This design was run with modified .lib files in place of the original ASAP7 PDK's. Gate delays, capacitances and power were changed (see the excerpt below), so these are not the results of the original ASAP7. The PDK's .lef, .gds and wire RC files are unchanged.

===== config.mk =====
export PLATFORM = asap7
export DESIGN_NAME = hazard_ctrl_unit
export DESIGN_NICKNAME = d
export VERILOG_FILES = /design/src/rtl/hazard_pkg.sv /design/src/rtl/hazard_perf_cnt.sv /design/src/rtl/hazard_ctrl_unit.sv
export SDC_FILE = /design/constraint.sdc
export NUM_CORES = 1
export LEC_CHECK = 0
export BUFFER_PORTS_ARGS = -buffer_cell BUFx2_ASAP7_75t_R
export CORE_AREA = 0.5 0.5 4.6 4.8
export CORNER = TC
export CTS_CLUSTER_DIAMETER = 20
export CTS_CLUSTER_SIZE = 10
export DETAILED_ROUTE_END_ITERATION = 8
export DIE_AREA = 0 0 5.1 5.3
export GPL_TIMING_DRIVEN = 0
export PLACE_DENSITY = 0.56
export RECOVER_POWER = 25
export SETUP_SLACK_MARGIN = 5.0
export SLEW_MARGIN = 20
export SYNTH_ARGS = -nofsm -noshare
export SYNTH_HDL_FRONTEND = slang
export SYNTH_SLANG_ARGS = --single-unit
export TC_NLDM_LIB_FILES = /design/modified/asap7sc7p5t_AO_RVT_TT_nldm_211120.lib /design/modified/asap7sc7p5t_INVBUF_RVT_TT_nldm_220122.lib /design/modified/asap7sc7p5t_OA_RVT_TT_nldm_211120.lib /design/modified/asap7sc7p5t_SIMPLE_RVT_TT_nldm_211120.lib /design/modified/asap7sc7p5t_SEQ_RVT_TT_nldm_220123.lib

===== constraint.sdc =====
# times in ps, capacitances in fF
create_clock -name clk_i -period 205 [get_ports clk_i]
set_clock_uncertainty 5 [all_clocks]
set_input_delay 41 -clock clk_i [delete_from_list [all_inputs] [get_ports clk_i]]
set_output_delay 41 -clock clk_i [all_outputs]
set_load 10 [all_outputs]

===== src/rtl/hazard_pkg.sv =====
// Shared definitions for the pipeline hazard control block: FSM state
// encoding and default widths used by hazard_ctrl_unit and its helpers.
package hazard_pkg;

  localparam int HZ_REG_ADDR_W_DEF   = 5;
  localparam int HZ_LU_STALL_CYC_DEF = 1;
  localparam int HZ_CNT_W_DEF        = 3;
  localparam int HZ_PERF_CNT_W       = 32;

  typedef enum logic [1:0] {
    HZ_IDLE     = 2'd0,
    HZ_LU_STALL = 2'd1,
    HZ_BR_PEND  = 2'd2
  } hz_state_e;

endpackage


===== src/rtl/hazard_perf_cnt.sv =====
// Optional performance counters for hazard_ctrl_unit: load-use stall cycles,
// freeze cycles and branch flush events. All counters wrap modulo 2^32.
module hazard_perf_cnt
  import hazard_pkg::*;
(
  input  logic                     clk_i,
  input  logic                     rst_n,
  input  logic                     stall_i,
  input  logic                     freeze_i,
  input  logic                     flush_i,
  output logic [HZ_PERF_CNT_W-1:0] LU_stall_cnt_o,
  output logic [HZ_PERF_CNT_W-1:0] Freeze_cnt_o,
  output logic [HZ_PERF_CNT_W-1:0] Flush_cnt_o
);

  // Count qualifying cycles; natural overflow gives the modulo wrap.
  always_ff @(posedge clk_i or negedge rst_n) begin
    if (!rst_n) begin
      LU_stall_cnt_o <= '0;
      Freeze_cnt_o   <= '0;
      Flush_cnt_o    <= '0;
    end else begin
      if (stall_i)  LU_stall_cnt_o <= LU_stall_cnt_o + HZ_PERF_CNT_W'(1);
      if (freeze_i) Freeze_cnt_o   <= Freeze_cnt_o + HZ_PERF_CNT_W'(1);
      if (flush_i)  Flush_cnt_o    <= Flush_cnt_o + HZ_PERF_CNT_W'(1);
    end
  end

endmodule


===== src/rtl/hazard_ctrl_unit.sv =====
// Stall / flush / freeze controller for the 5-stage RV32IC pipeline.
// Detects load-use hazards (multi-cycle bubbles), freezes the whole pipe on
// I/D-cache miss and defers a branch redirect that arrives during a freeze so
// the flush is applied exactly once afterwards.
// Optional build macro: HAZARD_PERF_CNT_EN adds stall/freeze/flush counters.
module hazard_ctrl_unit
  import hazard_pkg::*;
#(
  parameter int REG_ADDR_W   = HZ_REG_ADDR_W_DEF,
  parameter int LU_STALL_CYC = HZ_LU_STALL_CYC_DEF,
  parameter int CNT_W        = HZ_CNT_W_DEF
) (
  input  logic                  clk_i,
  input  logic                  rst_n,
  input  logic                  IDEX_MemRead_i,
  input  logic [REG_ADDR_W-1:0] IDEX_RDaddr_i,
  input  logic [REG_ADDR_W-1:0] IFID_RS1addr_i,
  input  logic [REG_ADDR_W-1:0] IFID_RS2addr_i,
  input  logic                  IFID_RS1used_i,
  input  logic                  IFID_RS2used_i,
  input  logic                  BranchOrJump_i,
  input  logic                  ICache_stall_i,
  input  logic                  DCache_stall_i,
  output logic                  Stall_load_use_o,
  output logic                  Flush_IFID_o,
  output logic                  Flush_IDEX_o,
  output logic                  Freeze_o,
  output logic [1:0]            State_o
`ifdef HAZARD_PERF_CNT_EN
  ,
  output logic [HZ_PERF_CNT_W-1:0] LU_stall_cnt_o,
  output logic [HZ_PERF_CNT_W-1:0] Freeze_cnt_o,
  output logic [HZ_PERF_CNT_W-1:0] Flush_cnt_o
`endif
);

  // With a single bubble the IDLE cycle itself is the whole stall.
  localparam bit MULTI_BUBBLE = (LU_STALL_CYC > 1);

  hz_state_e        state_q, state_d;
  logic [CNT_W-1:0] cnt_q, cnt_d;
  logic             br_pend_q, br_pend_d;

  logic lu_hit;
  logic freeze;
  logic stall_c;
  logic flush_ifid_c;
  logic flush_idex_c;

  // Load-use hazard: only source fields the ID instruction really reads count,
  // and x0 never carries a dependency.
  always_comb begin
    lu_hit = IDEX_MemRead_i && (IDEX_RDaddr_i != '0) &&
             ((IFID_RS1used_i && (IDEX_RDaddr_i == IFID_RS1addr_i)) ||
              (IFID_RS2used_i && (IDEX_RDaddr_i == IFID_RS2addr_i)));
    freeze = ICache_stall_i || DCache_stall_i;
  end

  // Next-state and control decode; freeze outranks stall, stall outranks branch.
  always_comb begin
    state_d      = state_q;
    cnt_d        = cnt_q;
    br_pend_d    = br_pend_q;
    stall_c      = 1'b0;
    flush_ifid_c = 1'b0;
    flush_idex_c = 1'b0;
    if (freeze) begin
      // Nothing advances; a redirect seen now is remembered for later.
      if ((state_q == HZ_IDLE) && BranchOrJump_i) begin
        br_pend_d = 1'b1;
        state_d   = HZ_BR_PEND;
      end
    end else begin
      case (state_q)
        HZ_IDLE: begin
          if (lu_hit) begin
            // Branch is dropped here: it depends on the load and resolves again later.
            stall_c      = 1'b1;
            flush_idex_c = 1'b1;
            if (MULTI_BUBBLE) begin
              cnt_d   = CNT_W'(LU_STALL_CYC - 1);
              state_d = HZ_LU_STALL;
            end
          end else if (BranchOrJump_i) begin
            flush_ifid_c = 1'b1;
            flush_idex_c = 1'b1;
          end
        end
        HZ_LU_STALL: begin
          stall_c      = 1'b1;
          flush_idex_c = 1'b1;
          cnt_d        = cnt_q - CNT_W'(1);
          if (cnt_q <= CNT_W'(1)) begin
            state_d = HZ_IDLE;
          end
        end
        HZ_BR_PEND: begin
          // Deferred redirect: one flush, then the latch is consumed.
          flush_ifid_c = br_pend_q;
          flush_idex_c = br_pend_q;
          br_pend_d    = 1'b0;
          state_d      = HZ_IDLE;
        end
        default: begin
          state_d   = HZ_IDLE;
          cnt_d     = '0;
          br_pend_d = 1'b0;
        end
      endcase
    end
  end

  // FSM state, bubble counter and deferred-branch latch.
  always_ff @(posedge clk_i or negedge rst_n) begin
    if (!rst_n) begin
      state_q   <= HZ_IDLE;
      cnt_q     <= '0;
      br_pend_q <= 1'b0;
    end else begin
      state_q   <= state_d;
      cnt_q     <= cnt_d;
      br_pend_q <= br_pend_d;
    end
  end

  // Controls are gated by reset so they drop the instant rst_n falls.
  always_comb begin
    Stall_load_use_o = rst_n && stall_c;
    Flush_IFID_o     = rst_n && flush_ifid_c;
    Flush_IDEX_o     = rst_n && flush_idex_c;
    Freeze_o         = rst_n && freeze;
    State_o          = state_q;
  end

`ifdef HAZARD_PERF_CNT_EN
  hazard_perf_cnt u_perf_cnt (
    .clk_i          (clk_i),
    .rst_n          (rst_n),
    .stall_i        (Stall_load_use_o),
    .freeze_i       (Freeze_o),
    .flush_i        (Flush_IFID_o),
    .LU_stall_cnt_o (LU_stall_cnt_o),
    .Freeze_cnt_o   (Freeze_cnt_o),
    .Flush_cnt_o    (Flush_cnt_o)
  );
`endif

endmodule


===== asap7_excerpts/config.mk =====
# Excerpt of asap7/config.mk
# A value set with ?= is a default, which the design's own settings replace.
export DONT_USE_CELLS          = *x1p*_ASAP7* *xp*_ASAP7*
export DONT_USE_CELLS          += SDF* ICG*
export IO_PLACER_H             ?= M4
export IO_PLACER_V             ?= M5
export PLACE_DENSITY ?= 0.60
export MIN_ROUTING_LAYER       ?= M2
export MIN_CLK_ROUTING_LAYER   ?= M4
export MAX_ROUTING_LAYER       ?= M7

===== asap7_excerpts/tech.lef =====
# Excerpt of asap7/lef/asap7_tech_1x_201209.lef
LAYER M2
  TYPE ROUTING ;
  DIRECTION HORIZONTAL ;
  WIDTH 0.018 ;
  PITCH 0.045 0.036 ;
END M2
LAYER M3
  TYPE ROUTING ;
  DIRECTION VERTICAL ;
  PITCH 0.036 ;
  WIDTH 0.018 ;
END M3
LAYER M4
  TYPE ROUTING ;
  DIRECTION HORIZONTAL ;
  PITCH 0.048 ;
  WIDTH 0.024 ;
END M4
LAYER M5
  TYPE ROUTING ;
  DIRECTION VERTICAL ;
  PITCH 0.048 ;
  WIDTH 0.024 ;
END M5
LAYER M6
  TYPE ROUTING ;
  DIRECTION HORIZONTAL ;
  PITCH 0.064 ;
  WIDTH 0.032 ;
END M6
LAYER M7
  TYPE ROUTING ;
  DIRECTION VERTICAL ;
  PITCH 0.064 ;
  WIDTH 0.032 ;
  TYPE ROUTING ;
  DIRECTION VERTICAL ;
END M7
# Excerpt of asap7/lef/asap7sc7p5t_28_R_1x_220121a.lef
SITE asap7sc7p5t
  CLASS CORE ;
  SIZE 0.054 BY 0.270 ;
END asap7sc7p5t

===== asap7_excerpts/setRC.tcl =====
# Excerpt of asap7/setRC.tcl
# Resistance in kohm and capacitance in fF, per um of wire. Final timing uses extracted values instead.
set_layer_rc -layer M2 -resistance 4.62311E-02 -capacitance 1.84542E-01
set_layer_rc -layer M3 -resistance 3.63251E-02 -capacitance 1.53955E-01
set_layer_rc -layer M4 -resistance 2.03083E-02 -capacitance 1.89434E-01
set_layer_rc -layer M5 -resistance 1.93005E-02 -capacitance 1.71593E-01
set_layer_rc -layer M6 -resistance 1.18619E-02 -capacitance 1.76146E-01
set_layer_rc -layer M7 -resistance 1.25311E-02 -capacitance 1.47030E-01
set_wire_rc -signal -resistance 3.23151E-02 -capacitance 1.73323E-01
set_wire_rc -clock -resistance 5.13971E-02 -capacitance 1.44549E-01

===== asap7_excerpts/modified/cells.lib =====
/* modified .lib: these are not the original PDK's values */
/* Excerpt of the modified library that the flow read. It holds, for a selection of cell families,
   the type with the most total area after synthesis of the first run. Some cells of the worst setup
   path after layout of the first run are included. Delay tables are given for some arcs of that
   path, cut to the rows and columns near its slews and loads. Where several tables fit an arc's
   edges, the slowest sets its delay; tables that set no delay on this path are left out. The other
   tables are samples, cut to their first index points. All files have the units and conditions of
   the first. Other cells, attributes and tables are omitted. */
/* /design/modified/asap7sc7p5t_AO_RVT_TT_nldm_211120.lib (modified) */
library (asap7sc7p5t_AO_RVT_TT_nldm_211120) {
  delay_model : table_lookup;
  capacitive_load_unit (1,ff);
  leakage_power_unit : "1pW";
  time_unit : "1ps";
  voltage_unit : "1V";
  input_threshold_pct_fall : 50;
  input_threshold_pct_rise : 50;
  nom_voltage : 0.7;
  output_threshold_pct_fall : 50;
  output_threshold_pct_rise : 50;
  slew_lower_threshold_pct_fall : 10;
  slew_lower_threshold_pct_rise : 10;
  slew_upper_threshold_pct_fall : 90;
  slew_upper_threshold_pct_rise : 90;
  lu_table_template (delay_template_7x7_x1) {
    variable_1 : input_net_transition;
    variable_2 : total_output_net_capacitance;
  }
  cell (AO32x1_ASAP7_75t_R) {
    area : 0.11664;
    leakage_power () {
      value : 122.516;
    }
    pin (Y) {
      direction : output;
      function : "(A1 * A2 * A3) + (B1 * B2)";
      timing () {
        related_pin : "B2";
        timing_sense : positive_unate;
        timing_type : combinational;
        when : "(A1 * A2 * !A3 * B1)";
        cell_rise (delay_template_7x7_x1) {
          index_1 ("10, 20, 40");
          index_2 ("0.72, 1.44, 2.88");
          values ( \
            "21.9134, 25.5501, 31.6833", \
            "23.989, 27.6212, 33.7584", \
            "27.6317, 31.3211, 37.5139" \
          );
        }
      }
    }
    pin (A1) {
      direction : input;
      capacitance : 0.537567;
    }
    pin (A2) {
      direction : input;
      capacitance : 0.446053;
    }
    pin (A3) {
      direction : input;
      capacitance : 0.4979;
    }
    pin (B1) {
      direction : input;
      capacitance : 0.474065;
    }
    pin (B2) {
      direction : input;
      capacitance : 0.429212;
    }
  }
}
/* /design/modified/asap7sc7p5t_INVBUF_RVT_TT_nldm_220122.lib (modified) */
library (asap7sc7p5t_INVBUF_RVT_TT_nldm_211120) {
  lu_table_template (delay_template_7x7_x1) {
    variable_1 : input_net_transition;
    variable_2 : total_output_net_capacitance;
  }
  cell (BUFx12f_ASAP7_75t_R) {
    area : 0.26244;
    pin (Y) {
      direction : output;
      function : "A";
      timing () {
        related_pin : "A";
        timing_sense : positive_unate;
        timing_type : combinational;
        cell_fall (delay_template_7x7_x1) {
          index_1 ("5, 10");
          index_2 ("5.76, 11.52");
          values ( \
            "8.45161, 9.67907", \
            "9.42313, 10.6539" \
          );
        }
      }
    }
    pin (A) {
      direction : input;
      capacitance : 1.80402;
    }
  }
  cell (BUFx2_ASAP7_75t_R) {
    area : 0.0729;
    leakage_power () {
      value : 177.354;
    }
    pin (Y) {
      direction : output;
      function : "A";
    }
    pin (A) {
      direction : input;
      capacitance : 0.411395;
    }
  }
  cell (BUFx6f_ASAP7_75t_R) {
    area : 0.1458;
    pin (Y) {
      direction : output;
      function : "A";
      timing () {
        related_pin : "A";
        timing_sense : positive_unate;
        timing_type : combinational;
        cell_rise (delay_template_7x7_x1) {
          index_1 ("5, 10, 20");
          index_2 ("5.76, 11.52");
          values ( \
            "8.89741, 11.1087", \
            "9.79493, 12.0094", \
            "11.5087, 13.714" \
          );
        }
      }
    }
    pin (A) {
      direction : input;
      capacitance : 0.92621;
    }
  }
  cell (INVx1_ASAP7_75t_R) {
    area : 0.04374;
    leakage_power () {
      value : 62.4137;
    }
    pin (Y) {
      direction : output;
      function : "!A";
      timing () {
        related_pin : "A";
        timing_sense : negative_unate;
        timing_type : combinational;
        cell_rise (delay_template_7x7_x1) {
          index_1 ("5, 10, 20");
          index_2 ("0.72, 1.44, 2.88");
          values ( \
            "4.28243, 6.10158, 9.65681", \
            "5.3936, 7.20186, 10.734", \
            "7.18778, 9.46653, 13.1221" \
          );
        }
      }
    }
    pin (A) {
      direction : input;
      capacitance : 0.68812;
    }
  }
}
/* /design/modified/asap7sc7p5t_OA_RVT_TT_nldm_211120.lib (modified) */
library (asap7sc7p5t_OA_RVT_TT_nldm_211120) {
  lu_table_template (delay_template_7x7_x1) {
    variable_1 : input_net_transition;
    variable_2 : total_output_net_capacitance;
  }
  power_lut_template (power_template_7x7_x1) {
    variable_1 : input_transition_time;
    variable_2 : total_output_net_capacitance;
  }
  cell (OA21x2_ASAP7_75t_R) {
    area : 0.10206;
    leakage_power () {
      value : 222.278;
    }
    pin (Y) {
      direction : output;
      function : "(A1 * B) + (A2 * B)";
      timing () {
        related_pin : "A1";
        timing_sense : positive_unate;
        timing_type : combinational;
        cell_rise (delay_template_7x7_x1) {
          index_1 ("5, 10, 20");
          index_2 ("1.44, 2.88");
          values ( \
            "14.7244, 17.2989", \
            "15.7861, 18.3588", \
            "18.097, 20.6306" \
          );
        }
      }
      internal_power () {
        related_pin : "B";
        when : "(!A1 * A2)";
        rise_power (power_template_7x7_x1) {
          index_1 ("5, 10");
          index_2 ("1.44, 2.88, 5.76");
          values ( \
            "0.185363, 0.19432, 0.203408", \
            "0.181411, 0.190098, 0.199419" \
          );
        }
      }
    }
    pin (A1) {
      direction : input;
      capacitance : 0.510309;
    }
    pin (A2) {
      direction : input;
      capacitance : 0.5381;
    }
    pin (B) {
      direction : input;
      capacitance : 0.526842;
    }
  }
}
/* /design/modified/asap7sc7p5t_SIMPLE_RVT_TT_nldm_211120.lib (modified) */
library (asap7sc7p5t_SIMPLE_RVT_TT_nldm_211120) {
  lu_table_template (delay_template_7x7_x1) {
    variable_1 : input_net_transition;
    variable_2 : total_output_net_capacitance;
  }
  power_lut_template (power_template_7x7_x1) {
    variable_1 : input_transition_time;
    variable_2 : total_output_net_capacitance;
  }
  cell (AND2x2_ASAP7_75t_R) {
    area : 0.08748;
    leakage_power () {
      value : 167.76;
    }
    pin (Y) {
      direction : output;
      function : "(A * B)";
    }
    pin (A) {
      direction : input;
      capacitance : 0.454326;
    }
    pin (B) {
      direction : input;
      capacitance : 0.494743;
    }
  }
  cell (AND4x2_ASAP7_75t_R) {
    area : 0.11664;
    pin (Y) {
      direction : output;
      function : "(A * B * C * D)";
      timing () {
        related_pin : "A";
        timing_sense : positive_unate;
        timing_type : combinational;
        cell_rise (delay_template_7x7_x1) {
          index_1 ("10, 20");
          index_2 ("1.44, 2.88");
          values ( \
            "29.7315, 33.9194", \
            "31.9804, 36.1575" \
          );
        }
      }
    }
    pin (A) {
      direction : input;
      capacitance : 0.558456;
    }
    pin (B) {
      direction : input;
      capacitance : 0.518086;
    }
    pin (C) {
      direction : input;
      capacitance : 0.515762;
    }
    pin (D) {
      direction : input;
      capacitance : 0.531867;
    }
  }
  cell (OR4x1_ASAP7_75t_R) {
    area : 0.10206;
    leakage_power () {
      value : 84.3856;
    }
    pin (Y) {
      direction : output;
      function : "(A) + (B) + (C) + (D)";
      timing () {
        related_pin : "A";
        timing_sense : positive_unate;
        timing_type : combinational;
        cell_rise (delay_template_7x7_x1) {
          index_1 ("5, 10, 20");
          index_2 ("0.72, 1.44");
          values ( \
            "10.2573, 12.5873", \
            "11.5455, 13.8644", \
            "13.7608, 16.0811" \
          );
        }
      }
    }
    pin (A) {
      direction : input;
      capacitance : 0.542519;
    }
    pin (B) {
      direction : input;
      capacitance : 0.502188;
    }
    pin (C) {
      direction : input;
      capacitance : 0.498477;
    }
    pin (D) {
      direction : input;
      capacitance : 0.516181;
    }
  }
  cell (TIEHIx1_ASAP7_75t_R) {
    area : 0.04374;
    leakage_power () {
      value : 0.780381;
    }
    pin (H) {
      direction : output;
      function : "1";
    }
  }
  cell (XNOR2x2_ASAP7_75t_R) {
    area : 0.16038;
    leakage_power () {
      value : 158.48;
    }
    pin (Y) {
      direction : output;
      function : "(A * B) + (!A * !B)";
      timing () {
        related_pin : "B";
        timing_sense : negative_unate;
        timing_type : combinational;
        when : "!A";
        cell_rise (delay_template_7x7_x1) {
          index_1 ("5, 10");
          index_2 ("1.44, 2.88");
          values ( \
            "16.0745, 17.9569", \
            "16.9503, 18.8201" \
          );
        }
      }
      internal_power () {
        related_pin : "B";
        when : "!A";
        rise_power (power_template_7x7_x1) {
          index_1 ("5, 10");
          index_2 ("1.44, 2.88");
          values ( \
            "0.357474, 0.363196", \
            "0.354584, 0.360069" \
          );
        }
      }
    }
    pin (A) {
      direction : input;
      capacitance : 0.885116;
    }
    pin (B) {
      direction : input;
      capacitance : 0.855717;
    }
  }
}
/* /design/modified/asap7sc7p5t_SEQ_RVT_TT_nldm_220123.lib (modified) */
library (asap7sc7p5t_SEQ_RVT_TT_nldm_220123) {
  lu_table_template (delay_template_7x7) {
    variable_1 : input_net_transition;
    variable_2 : total_output_net_capacitance;
  }
  power_lut_template (passive_power_template_7x1) {
    variable_1 : input_transition_time;
  }
  cell (DFFASRHQNx1_ASAP7_75t_R) {
    area : 0.37908;
    leakage_power () {
      value : 225.073;
    }
    pin (QN) {
      direction : output;
      function : "IQN";
      timing () {
        related_pin : "CLK";
        timing_sense : non_unate;
        timing_type : rising_edge;
        cell_rise (delay_template_7x7) {
          index_1 ("5, 10");
          index_2 ("0.72, 1.44");
          values ( \
            "27.1816, 29.9305", \
            "28.0957, 30.8437" \
          );
        }
      }
    }
    pin (CLK) {
      direction : input;
      capacitance : 0.472157;
      internal_power () {
        when : "(!D * !RESETN * !SETN * !QN)";
        rise_power (passive_power_template_7x1) {
          index_1 ("5, 10, 20");
          values ( \
            "0.299056, 0.295801, 0.290335" \
          );
        }
      }
    }
    pin (D) {
      direction : input;
      capacitance : 0.572913;
    }
    pin (RESETN) {
      direction : input;
      capacitance : 0.754586;
    }
    pin (SETN) {
      direction : input;
      capacitance : 1.10104;
    }
    ff (IQN,IQNN) {
      clear : "!SETN";
      clocked_on : "CLK";
      next_state : "!D";
      preset : "!RESETN";
    }
  }
}

(results with the modified .lib)
-- Cells and area after synthesis of the first run, for the excerpt's cell types
- instances and area (cell type ; number ; area of all instances (um^2)):
    XNOR2x2 ; 9 ; 1.443
    DFFASRHQNx1 ; 1 ; 0.379
    OA21x2 ; 3 ; 0.306
    AND2x2 ; 3 ; 0.262
    BUFx2 ; 2 ; 0.146
    INVx1 ; 3 ; 0.131
    AND4x2 ; 1 ; 0.117
    AO32x1 ; 1 ; 0.117
    OR4x1 ; 1 ; 0.102
    TIEHIx1 ; 1 ; 0.044
    types not in the excerpt (8) ; 9 ; 0.977
    total ; 34 ; 4.024

-- Cell delays on the worst setup path of the routed design of the first run
With extracted wires. A load is pins plus wire; the timer also models wire resistance, so a delay can differ from the table's value at that load.
- path type: input to output
- input arrival: 41.0 ps
- arcs (cell type ; pins ; edges ; input wire delay (ps) ; input slew (ps) ; fanout ; output load (fF) ; cell delay (ps)):
    BUFx12f ; A -> Y ; fall -> fall ; 0.1 ; 0.5 ; 3 ; 2.65 ; 6.9
    XNOR2x2 ; B -> Y ; fall -> rise ; 0.3 ; 3.5 ; 1 ; 0.74 ; 14.9
    AND4x1 ; D -> Y ; rise -> rise ; 0.1 ; 5.4 ; 1 ; 0.71 ; 26.0
    AO32x1 ; B2 -> Y ; rise -> rise ; 0.1 ; 12.6 ; 2 ; 1.22 ; 24.9
    AND4x2 ; A -> Y ; rise -> rise ; 0.1 ; 16.4 ; 1 ; 1.03 ; 30.0
    BUFx6f ; A -> Y ; rise -> rise ; 0.1 ; 12.9 ; 1 ; 10.09 ; 11.6
- arrival time: 156.6 ps
- required time: 159.0 ps
- slack: 2.4 ps

(results with the modified .lib)
==> metrics.md, run 1 <==
| Metric | Value |
|---|---|
| Status | `finished clean` |
| Cell Area, Synth | `4.02 µm²` |
| Clock Power Share | `0%` |
| Post-route ant nets | `0` |
| Detail Placement HPWL | `81 µm` |
| Switch share | `38.9%` |
| Initial cell density of the core | `24.5%` |
| Final Setup Violations | `0` |
| Final min period | `203 ps` |
| Worst Tran Pin Value | `28.6 ps` |
| Dpl cell area | `6.88 µm²` |
| Top Ports | `29` |
| Ys flop type | `DFFASRHQNx1` |
| Gpl congestion | `0.472` |
| P_sw | `15.4 µW` |
| FF+latch count, synth | `1` |
| Worst vdd ir | `1.00 mV` |
| Max-Cap Viols | `0` |
| Die Wd | `5.10 µm` |
| Type of the worst setup path | `in2out` |
| Number of diodes | `0` |
| Port bufs | `27` |
| Critical Path AT | `157 ps` |
| Hold Path Class | `in2async` |
| Reg power frac | `16.8%` |
| Total GRT Usage | `4.25%` |
| Power Dens Cells | `5050 nW/µm²` |
| Post-Syn Area per Cell | `0.118 µm²` |
| Pre-CTS setup slack | `-17.6 ps` |
| Sequential share of the synthesized area | `9.42%` |
| DR vias | `401` |
| Synth warnings | `1` |
| Fraction of registers with async set/reset | `100%` |
| Core Footprint | `16.4 µm²` |
| Row Count | `15` |
| Combinational share of power | `83.2%` |
| Highest Clock Rate | `4.94 GHz` |
| Cell count after synthesis | `34` |
| First-pass DRT Iterations | `1` |
| Vias per cell | `4.36` |
| Relative slew slack | `91.1%` |
| Critical Path Fanout Max | `3` |
| Largest net degree at the start of global routing | `5` |
| Post-Syn Nets | `57` |
| # DRC | `0` |
| CTS Hold Buffers Added | `0` |
| Die area | `27.0 µm²` |
| TNS Setup | `0 ps` |
| RSZ-0062 raised after global routing | `yes` |
| Lkg Pwr | `0.00823 µW` |
| Setup crit start | `IDEX_RDaddr_i[2]` |
| Wire per inst | `0.935 µm` |
| Endpoints failing hold | `0` |
| Synth cell types | `18` |
| Worst setup margin | `2.38 ps` |
| Die H | `5.30 µm` |
| Drt total wl | `86 µm` |
| WP data required | `159 ps` |
| Layout area overhead | `94.6%` |
| Clock latency on the worst-skew pair | `0.03 ps` |
| Worst Reg-to-Reg Cells | `2` |
| Internal | `24.1 µW` |
| NumNets Final | `87` |
| Slew Viols, Final | `0` |
| Reg2Reg Launch Point | `br_pend_q` |
| Util after Layout | `47.7%` |
| Vias in the first global route | `436` |
| Clk pin slew, worst setup/hold paths | `0.1 ps` |
| Flip-flop count of the largest register after layout | `1` |
| Fraction of layout cells with a size suffix above 1 | `77.4%` |
| Final period util | `98.8%` |
| FILL cells | `100` |
| Finished Cell Area | `7.83 µm²` |
| Initial DRC Count | `0` |
| Critical Path End Type | `output pin` |
| Setup crit start kind | `primary input` |
| Largest Register | `br_pend_q` |
| Hold slack final | `32.5 ps` |
| Top flop regs | `br_pend_q: 1 flops` |
| First-pass GRT wire length | `147 µm` |
| Total gr overflow | `0` |
## per-layer routing
| metal | vias up | GRT usage [%] | wire length (µm) |
|---|---|---|---|
| M7 | - | 0 | 0 |
| M6 | 0 | 0 | 0 |
| M5 | 0 | 3.83 | 15 |
| M4 | 19 | 1.42 | 11 |
| M3 | 35 | 7.71 | 34 |
| M2 | 180 | 8.06 | 24 |
| M1 | 167 | - | - |
## path summary, 6_finish.rpt
| check | slack (ps) | end |
|---|---|---|
| worst max register to register | 131 | br_pend_q |
| worst min register to register | 45 | br_pend_q |
| min in group clk_i | 45 | br_pend_q |
| max in group asynchronous | 157 | br_pend_q |
| worst min-delay path | 33 | br_pend_q |
| worst max-delay path | 2 | Stall_load_use_o |
## area by class of cell
cell class / instances / area, µm² / area share (%)
multi-input cells: 26 / 3.30 / 42.1
inverters: 3 / 0.131 / 1.68
plain buffers: 2 / 0.146 / 1.86
well taps: 30 / 0.875 / 11.2
tie cells: 2 / 0.0875 / 1.12
flip-flops and latches: 1 / 0.379 / 4.84
repair buffers: 28 / 2.92 / 37.2
## cell usage after synthesis, types with 2 or more instances
master,n,area share [%]
XNOR2x2,9,36
AND2x2,3,6.5
INVx1,3,3.3
OA21x2,3,7.6
AND4x1,2,5.1
BUFx2,2,3.6
## cell usage in the layout, fill, tap and decap left out
master and n:
AND3x1 1, TIEHIx1 1, OR4x1 1, BUFx12f 2, INVx1 3, AND4x1 2
BUFx6f 5, BUFx2 18, AO21x2 1, XNOR2x2 9, BUFx3 3, BUFx4f 2
AND4x2 1, TIELOx1 1, AO32x1 1, AOI21x1 1, OA21x2 3, AND2x2 3
XNOR2x1 1, OA22x2 1, OAI21x1 1, DFFASRHQNx1 1
## critical path, cell delays in order
cell and delay [ps]:
BUFx12f 7, XNOR2x2 15, AND4x1 26, AO32x1 25, AND4x2 30, BUFx6f 12
## logic make-up (layout without fill, tap and decap cells)
| kind of cell | count (synthesis) | count (layout) | share of synthesized area, % |
|---|---|---|---|
| AO/OA/AOI/OAI | 8 | 8 | 22.1 |
| XOR/XNOR | 10 | 10 | 40.2 |
| buffers and inverters | 5 | 33 | 6.88 |
| flip-flops | 1 | 1 | 9.42 |
| other | 2 | 2 | 2.17 |
| AND/OR/NAND/NOR | 8 | 8 | 19.2 |
## per-stage QoR
step	power (µW)	std cells
after floorplan	26.3	34
after CTS	39.7	92
final	39.5	92
after detailed placement	36.2	91
after global routing	40.8	92
after global placement	36.0	91
## power by group through the flow
stage	Combinational, µW	Clock, µW	Sequential [µW]
after floorplan	19.7	0	6.60
after global placement	29.4	0	6.63
after detailed placement	29.5	0	6.64
after CTS	33.1	0	6.65
after global routing	34.2	0	6.67
final	32.9	0	6.64
## repair_timing
action / CTS / global route
setup endpoints to repair: 3 / 3
pin swaps: 6 / 0
gates resized for setup: 28 / 1
setup buffers: 1 / 0
gates cloned: 0 / 0
(Power assumes the default switching activity.)
==> run 2: changes to the inputs <==
--- a/config.mk
+++ b/config.mk
@@ -5,7 +5,7 @@
 export SDC_FILE = /design/constraint.sdc
 export NUM_CORES = 1
 export LEC_CHECK = 0
-export BUFFER_PORTS_ARGS = -buffer_cell BUFx2_ASAP7_75t_R
+export BUFFER_PORTS_ARGS = -buffer_cell BUFx4_ASAP7_75t_R
 export CORE_AREA = 0.5 0.5 4.6 4.8
 export CORNER = TC
 export CTS_CLUSTER_DIAMETER = 20
@@ -19,5 +19,7 @@
 export SLEW_MARGIN = 20
 export SYNTH_ARGS = -nofsm -noshare
 export SYNTH_HDL_FRONTEND = slang
+export SYNTH_HIERARCHICAL = 1
+export SYNTH_MINIMUM_KEEP_SIZE = 0
 export SYNTH_SLANG_ARGS = --single-unit
 export TC_NLDM_LIB_FILES = /design/modified/asap7sc7p5t_AO_RVT_TT_nldm_211120.lib /design/modified/asap7sc7p5t_INVBUF_RVT_TT_nldm_220122.lib /design/modified/asap7sc7p5t_OA_RVT_TT_nldm_211120.lib /design/modified/asap7sc7p5t_SIMPLE_RVT_TT_nldm_211120.lib /design/modified/asap7sc7p5t_SEQ_RVT_TT_nldm_220123.lib
(results with the modified .lib)
==> metrics.md, run 2 <==
| Metric | Value |
|---|---|
| Hold Path Class | `in2async (unchanged)` |
| CTS Hold Buffers Added | `0 (unchanged)` |
| Highest Clock Rate | `4.92 GHz (was 4.94 GHz)` |
| Final min period | `203 ps (about the same)` |
| Worst Reg-to-Reg Cells | `2 (unchanged)` |
| Synth cell types | `18 (unchanged)` |
| Power Dens Cells | `5000 nW/µm² (was 5050 nW/µm²)` |
| Largest net degree at the start of global routing | `5 (unchanged)` |
| Reg power frac | `15.7% (was 16.8%)` |
| Largest Register | `br_pend_q (unchanged)` |
| Top Ports | `29 (unchanged)` |
| Type of the worst setup path | `in2out (unchanged)` |
| Core Footprint | `16.4 µm² (unchanged)` |
| Worst vdd ir | `1.14 mV (was 1.00 mV)` |
| Status | `finished clean (unchanged)` |
| Sequential share of the synthesized area | `9.42% (unchanged)` |
| FILL cells | `114 (was 100)` |
| First-pass GRT wire length | `148 µm (was 147 µm)` |
| Synth warnings | `32 (was 1)` |
| Reg2Reg Launch Point | `br_pend_q (unchanged)` |
| Final Setup Violations | `0 (unchanged)` |
| Lkg Pwr | `0.00953 µW (was 0.00823 µW)` |
| Fraction of layout cells with a size suffix above 1 | `77.4% (unchanged)` |
| Adder-cell area share of the yosys netlist | `0% (unchanged)` |
| Critical Path AT | `157 ps (about the same)` |
| Dpl cell area | `7.67 µm² (was 6.88 µm²)` |
| Critical Path Fanout Max | `3 (unchanged)` |
| Post-route ant nets | `0 (unchanged)` |
| Row Count | `15 (unchanged)` |
| Vias in the first global route | `447 (was 436)` |
| Switch share | `36.4% (was 38.9%)` |
| Number of diodes | `0 (unchanged)` |
| Internal | `26.8 µW (was 24.1 µW)` |
| Drt total wl | `86 µm (unchanged)` |
| Synth top cells by count | `9 x XNOR2x2, 3 x AND2x2, 3 x INVx1, 3 x OA21x2 (unchanged)` |
| Clock latency on the worst-skew pair | `0.03 ps (about the same)` |
| P_sw | `15.4 µW (about the same)` |
| Vias per cell | `4.23 (was 4.36)` |
| Slew Viols, Final | `0 (unchanged)` |
| Die H | `5.30 µm (unchanged)` |
| DRT M2 WL | `29 µm (was 24 µm)` |
| FF+latch count, synth | `1 (unchanged)` |
| Initial DRC Count | `3 (was 0)` |
| Total GRT Usage | `4.20% (was 4.25%)` |
| Synth area leader | `XNOR2x2 (unchanged)` |
| Synth area leaders | `XNOR2x2 36%, DFFASRHQNx1 9.4%, OA21x2 7.6% (unchanged)` |
| Leading cell type in the layout, fill and taps excluded | `BUFx4 (was BUFx2)` |
| Combinational share of power | `84.3% (was 83.2%)` |
| FF-to-FF End | `br_pend_q (unchanged)` |
| DR vias | `389 (was 401)` |
| Cell count after synthesis | `34 (unchanged)` |
| Simple-gate area share of the yosys netlist | `19.2% (unchanged)` |
| Final period util | `99.1% (was 98.8%)` |
| Max-Cap Viols | `0 (unchanged)` |
| Post-Syn Nets | `57 (unchanged)` |
| Endpoints failing hold | `0 (unchanged)` |
| Post-Syn Area per Cell | `0.118 µm² (unchanged)` |
| Top flop regs | `br_pend_q: 1 flops (unchanged)` |
| R2R Setup Slk | `131 ps (about the same)` |
| Worst Tran Pin Value | `28.0 ps (was 28.6 ps)` |
| Port bufs | `27 (unchanged)` |
| Critical Path End Type | `output pin (unchanged)` |
| Relative slew slack | `91.3% (was 91.1%)` |
| Layout area overhead | `109% (was 94.6%)` |
| Clk pin slew, worst setup/hold paths | `0.08 ps (was 0.1 ps)` |
| Detail Placement HPWL | `80.2 µm (was 81 µm)` |
| DR WL M3 | `38 µm (was 34 µm)` |
| Gpl congestion | `0.472 (unchanged)` |
| Total power | `42.2 µW (was 39.5 µW)` |
| Fraction of the mapped netlist area in compound gates | `22.1% (unchanged)` |
| Die area | `27.0 µm² (unchanged)` |
| Flip-flop count of the largest register after layout | `1 (unchanged)` |
| Initial cell density of the core | `24.5% (unchanged)` |
| Total gr overflow | `0 (unchanged)` |
| Xor and xnor area share after synthesis | `40.2% (unchanged)` |
| Share of Yosys cell area claimed by the top area cell type | `35.9% (unchanged)` |
| Largest family of logic cells by synthesized area | `XOR/XNOR gates (unchanged)` |
| Die Wd | `5.10 µm (unchanged)` |
| Fraction of registers with async set/reset | `100% (unchanged)` |
| Clock Power Share | `0% (about the same)` |
| Routed M4 length | `9 µm (was 11 µm)` |
| # DRC | `0 (unchanged)` |
| Commonest non-fill, non-tap cells in the layout | `11 x BUFx4, 9 x XNOR2x2, 9 x BUFx4f, 5 x BUFx6f (was 18 x BUFx2, 9 x XNOR2x2, 5 x BUFx6f)` |
| Pre-CTS setup slack | `-19.8 ps (was -17.6 ps)` |
| Finished Cell Area | `8.43 µm² (was 7.83 µm²)` |
| Cell Area, Synth | `4.02 µm² (unchanged)` |
| First-pass DRT Iterations | `2 (was 1)` |
| Worst setup margin | `1.81 ps (was 2.38 ps)` |
| Setup crit start kind | `primary input (unchanged)` |
| Wire per inst | `0.935 µm (unchanged)` |
| Hold slack final | `35.0 ps (was 32.5 ps)` |
| Top-count cell post-synth | `XNOR2x2 (unchanged)` |
| RSZ-0062 raised after global routing | `yes (unchanged)` |
| NumNets Final | `87 (unchanged)` |
| WP data required | `159 ps (about the same)` |
| Ys flop type | `DFFASRHQNx1 (unchanged)` |
## run 2: cell counts after synthesis
No cell type changed its count.
## run 2: worst max-delay path by stage
stage,startpoint,end,slack [ps],cells past startpoint
2_1_floorplan,IDEX_RDaddr_i[4],Stall_load_use_o,-4,4
3_3_place_gp,IDEX_RDaddr_i[4],Stall_load_use_o,-19,6
3_5_place_dp,IDEX_RDaddr_i[4],Stall_load_use_o,-20,6
4_1_cts,IFID_RS2addr_i[2],Stall_load_use_o,1,6
5_1_grt,IDEX_RDaddr_i[2],Stall_load_use_o,-3,6
6_report,IDEX_RDaddr_i[2],Stall_load_use_o,2,6
## run 2: layout make-up
type                       instances  area [µm²]  share of cell area [%]
buffer                             2       0.146                    1.73
inverter                           3       0.131                    1.56
multi-input combinational         26        3.30                    39.1
sequential                         1       0.379                    4.50
tap                               30       0.875                    10.4
tie                                2      0.0875                    1.04
timing repair buffer              28        3.51                    41.7
## run 2: through the flow
step           TNS (ps)  utilization (%)  instances
2_1_floorplan     -4.08                -         34
4_1_cts               0             51.3         92
3_3_place_gp      -27.9             46.8         91
3_5_place_dp      -28.5             46.8         91
5_1_grt           -2.62             51.4         92
6_report              0             51.4         92
## run 2: kinds of logic after synthesis
| logic type | after synthesis |
|---|---|
| XOR/XNOR | 10 |
| AND/OR/NAND/NOR | 8 |
| AO/OA/AOI/OAI | 8 |
| other | 2 |
| flip-flops | 1 |
| buffers and inverters | 5 |
## run 2: layer usage
| metal | GRT usage, % | share of wire [%] |
|---|---|---|
| M2 | 8.74 | 34 |
| M7 | 0 | 0 |
| M6 | 0 | 0 |
| M3 | 8.57 | 44 |
| M5 | 2.16 | 10 |
| M4 | 0.885 | 10 |
## run 2: critical path: stages
cell and delay, ps:
BUFx12f 7, XNOR2x2 15, AND4x1 26, AO32x1 25
AND4x2 30, BUFx6f 12
## run 2: power by group through the flow
stage	Combinational, µW	Clock, µW	Sequential [µW]
3_5_place_dp	33.3	0	6.64
4_1_cts	35.7	0	6.64
2_1_floorplan	19.7	0	6.60
3_3_place_gp	33.3	0	6.64
5_1_grt	37.0	0	6.66
6_report	35.5	0	6.64
## run 2: timing repair
action | in CTS | in global routing
pin swaps | 12 | 1
endpoints found under the setup margin | 3 | 3
setup buffers | 1 | 0
resized for setup | 24 | 1
==> run 3: changes to the inputs <==
--- a/config.mk
+++ b/config.mk
@@ -5,17 +5,18 @@
 export SDC_FILE = /design/constraint.sdc
 export NUM_CORES = 1
 export LEC_CHECK = 0
+export ABC_CLOCK_PERIOD_IN_PS = 205
 export BUFFER_PORTS_ARGS = -buffer_cell BUFx4_ASAP7_75t_R
-export CORE_AREA = 0.5 0.5 4.6 4.8
+export CORE_AREA = 1.5 1.5 5.6 5.8
 export CORNER = TC
 export CTS_CLUSTER_DIAMETER = 20
 export CTS_CLUSTER_SIZE = 10
 export DETAILED_ROUTE_END_ITERATION = 8
-export DIE_AREA = 0 0 5.1 5.3
+export DIE_AREA = 0 0 7.1 7.3
 export GPL_TIMING_DRIVEN = 0
 export PLACE_DENSITY = 0.56
 export RECOVER_POWER = 25
-export SETUP_SLACK_MARGIN = 5.0
+export SETUP_SLACK_MARGIN = 15.0
 export SLEW_MARGIN = 20
 export SYNTH_ARGS = -nofsm -noshare
 export SYNTH_HDL_FRONTEND = slang
(results with the modified .lib)
==> metrics.md, run 3 (same netlist as run 2, synthesis figures left out) <==
| Metric | Value |
|---|---|
| R2R Setup Slk | `131 ps (about the same)` |
| Finished Cell Area | `8.41 µm² (was 8.43 µm²)` |
| Endpoints failing hold | `0 (unchanged)` |
| Setup crit start | `IDEX_RDaddr_i[4] (was IDEX_RDaddr_i[2])` |
| Worst setup margin | `-0.425 ps (was 1.81 ps)` |
| CTS Hold Buffers Added | `0 (unchanged)` |
| Max-Cap Viols | `0 (unchanged)` |
| Reg2Reg Launch Point | `br_pend_q (unchanged)` |
| # DRC | `0 (unchanged)` |
| Drt total wl | `118 µm (was 86 µm)` |
| Slew Viols, Final | `0 (unchanged)` |
| TNS Setup | `-0.425 ps (was 0 ps)` |
| Final min period | `205 ps (was 203 ps)` |
| Largest Register | `br_pend_q (unchanged)` |
| Initial DRC Count | `0 (was 3)` |
| Critical Path AT | `159 ps (was 157 ps)` |
| Pre-CTS setup slack | `-17.8 ps (was -19.8 ps)` |
| Port bufs | `27 (unchanged)` |
| Flip-flop count of the largest register after layout | `1 (unchanged)` |
| Slowest stage delay, CP | `30 ps (about the same)` |
| Die area | `51.8 µm² (was 27.0 µm²)` |
| FILL cells | `94 (was 114)` |
| Row Count | `15 (unchanged)` |
| Hold slack final | `35.1 ps (was 35.0 ps)` |
| Top flop regs | `br_pend_q: 1 flops (unchanged)` |
| Dpl cell area | `7.67 µm² (unchanged)` |
| Final period util | `100% (was 99.1%)` |
| Worst Tran Pin Value | `28.5 ps (was 28.0 ps)` |
| Power Dens Cells | `5040 nW/µm² (was 5000 nW/µm²)` |
| Status | `complete, but fails checks (was finished clean)` |
| Worst Reg-to-Reg Cells | `2 (unchanged)` |
| Hold Path Class | `in2async (unchanged)` |
| Commonest non-fill, non-tap cells in the layout | `12 x BUFx4, 9 x XNOR2x2, 8 x BUFx4f, 5 x BUFx6f (was 11 x BUFx4, 9 x XNOR2x2, 9 x BUFx4f, 5 x BUFx6f)` |
| Critical Path Fanout Max | `3 (unchanged)` |
| Die H | `7.30 µm (was 5.30 µm)` |
| Detail Placement HPWL | `110 µm (was 80.2 µm)` |
| Vias in the first global route | `435 (was 447)` |
| Total gr overflow | `0 (unchanged)` |
| WP data required | `159 ps (about the same)` |
| First-pass DRT Iterations | `1 (was 2)` |
| FF-to-FF End | `br_pend_q (unchanged)` |
| First-pass GRT wire length | `188 µm (was 148 µm)` |
| Worst vdd ir | `1.09 mV (was 1.14 mV)` |
| Fraction of layout cells with a size suffix above 1 | `77.4% (unchanged)` |
| Total GRT Usage | `2.77% (was 4.20%)` |
| Clk pin slew, worst setup/hold paths | `0.1 ps (was 0.08 ps)` |
| Number of diodes | `0 (unchanged)` |
| Setup crit start kind | `primary input (unchanged)` |
| Lkg Pwr | `0.00956 µW (was 0.00953 µW)` |
| NumNets Final | `87 (unchanged)` |
| Vias per cell | `4.52 (was 4.23)` |
| Initial cell density of the core | `24.5% (unchanged)` |
| Relative slew slack | `91.1% (was 91.3%)` |
| Top Ports | `29 (unchanged)` |
| DR vias | `416 (was 389)` |
| Gpl congestion | `0.474 (was 0.472)` |
| Type of the worst setup path | `in2out (unchanged)` |
| Largest net degree at the start of global routing | `5 (unchanged)` |
| Core Footprint | `16.4 µm² (unchanged)` |
| Clock latency on the worst-skew pair | `0.04 ps (was 0.03 ps)` |
| Final Setup Violations | `1 (was 0)` |
| RSZ-0062 raised after global routing | `yes (unchanged)` |
| Die Wd | `7.10 µm (was 5.10 µm)` |
| Layout area overhead | `109% (about the same)` |
| Leading cell type in the layout, fill and taps excluded | `BUFx4 (unchanged)` |
| Post-route ant nets | `0 (unchanged)` |
| Critical path's slowest cell | `AND4x2 (unchanged)` |
| Failing checks | `setup timing` |
| Crit-path cells | `BUFx12f, XNOR2x2, AND4x1, AO32x1, AND4x2, BUFx6f (unchanged)` |
| Critical Path End Type | `output pin (unchanged)` |
| Wire per inst | `1.28 µm (was 0.935 µm)` |
| Highest Clock Rate | `4.87 GHz (was 4.92 GHz)` |
-- run 3: cell count changes in the layout (fill, tap and decap cells not counted) --
cell	delta
BUFx4	+1
BUFx4f	-1
-- run 3: cell type report --
cell class	count	area [µm²]	area share, %
Sequential cell	1	0.379	4.51
Inverter	3	0.131	1.56
Tie cell	2	0.0875	1.04
Buffer	2	0.146	1.73
Tap cell	30	0.875	10.4
Multi-Input combinational cell	26	3.30	39.2
Timing Repair Buffer	28	3.50	41.6
-- run 3: per-stage QoR --
step	std cells	utilization [%]	total power [µW]
detailed placement	91	46.8	40.1
global placement	91	46.8	40.0
global route	92	51.3	43.8
finish	92	51.3	42.4
floorplan	34	-	26.3
CTS	92	50.4	42.0
-- run 3: repair_timing --
action / in CTS / in global routing
setup buffers: 1 / 0
pin swaps: 11 / 4
gates resized for setup: 23 / 2
cloned: 0 / 0
setup endpoints to repair: 3 / 3
-- run 3: how the worst max path moves through the flow --
stage | endpoint | slack (ps)
2_1_floorplan | Stall_load_use_o | -2
3_3_place_gp | Stall_load_use_o | -18
3_5_place_dp | Stall_load_use_o | -18
4_1_cts | Stall_load_use_o | -0.5
5_1_grt | Stall_load_use_o | -2
6_report | Stall_load_use_o | -0.4
-- run 3: critical path, delay by kind of cell --
kind                   cells  cell delay [ps]
AND/OR/NAND/NOR            2               57
AO/OA/AOI/OAI              1               26
buffers and inverters      2               18
XOR/XNOR                   1               15
-- run 3: routing by layer --
| layer | vias up | track usage (%) | wire length (µm) |
|---|---|---|---|
| M6 | 0 | 0 | 0 |
| M2 | 196 | 4.83 | 36 |
| M1 | 168 | - | - |
| M5 | 0 | 2.54 | 20 |
| M3 | 31 | 5.30 | 51 |
| M7 | - | 0 | 0 |
| M4 | 21 | 1.05 | 9 |
-- run 3: power breakdown --
part	switching, µW	total (µW)	internal (µW)
clock	0	0	0
sequential	0.378	6.63	6.25
combinational	15.3	35.8	20.5
total	15.7	42.4	26.7
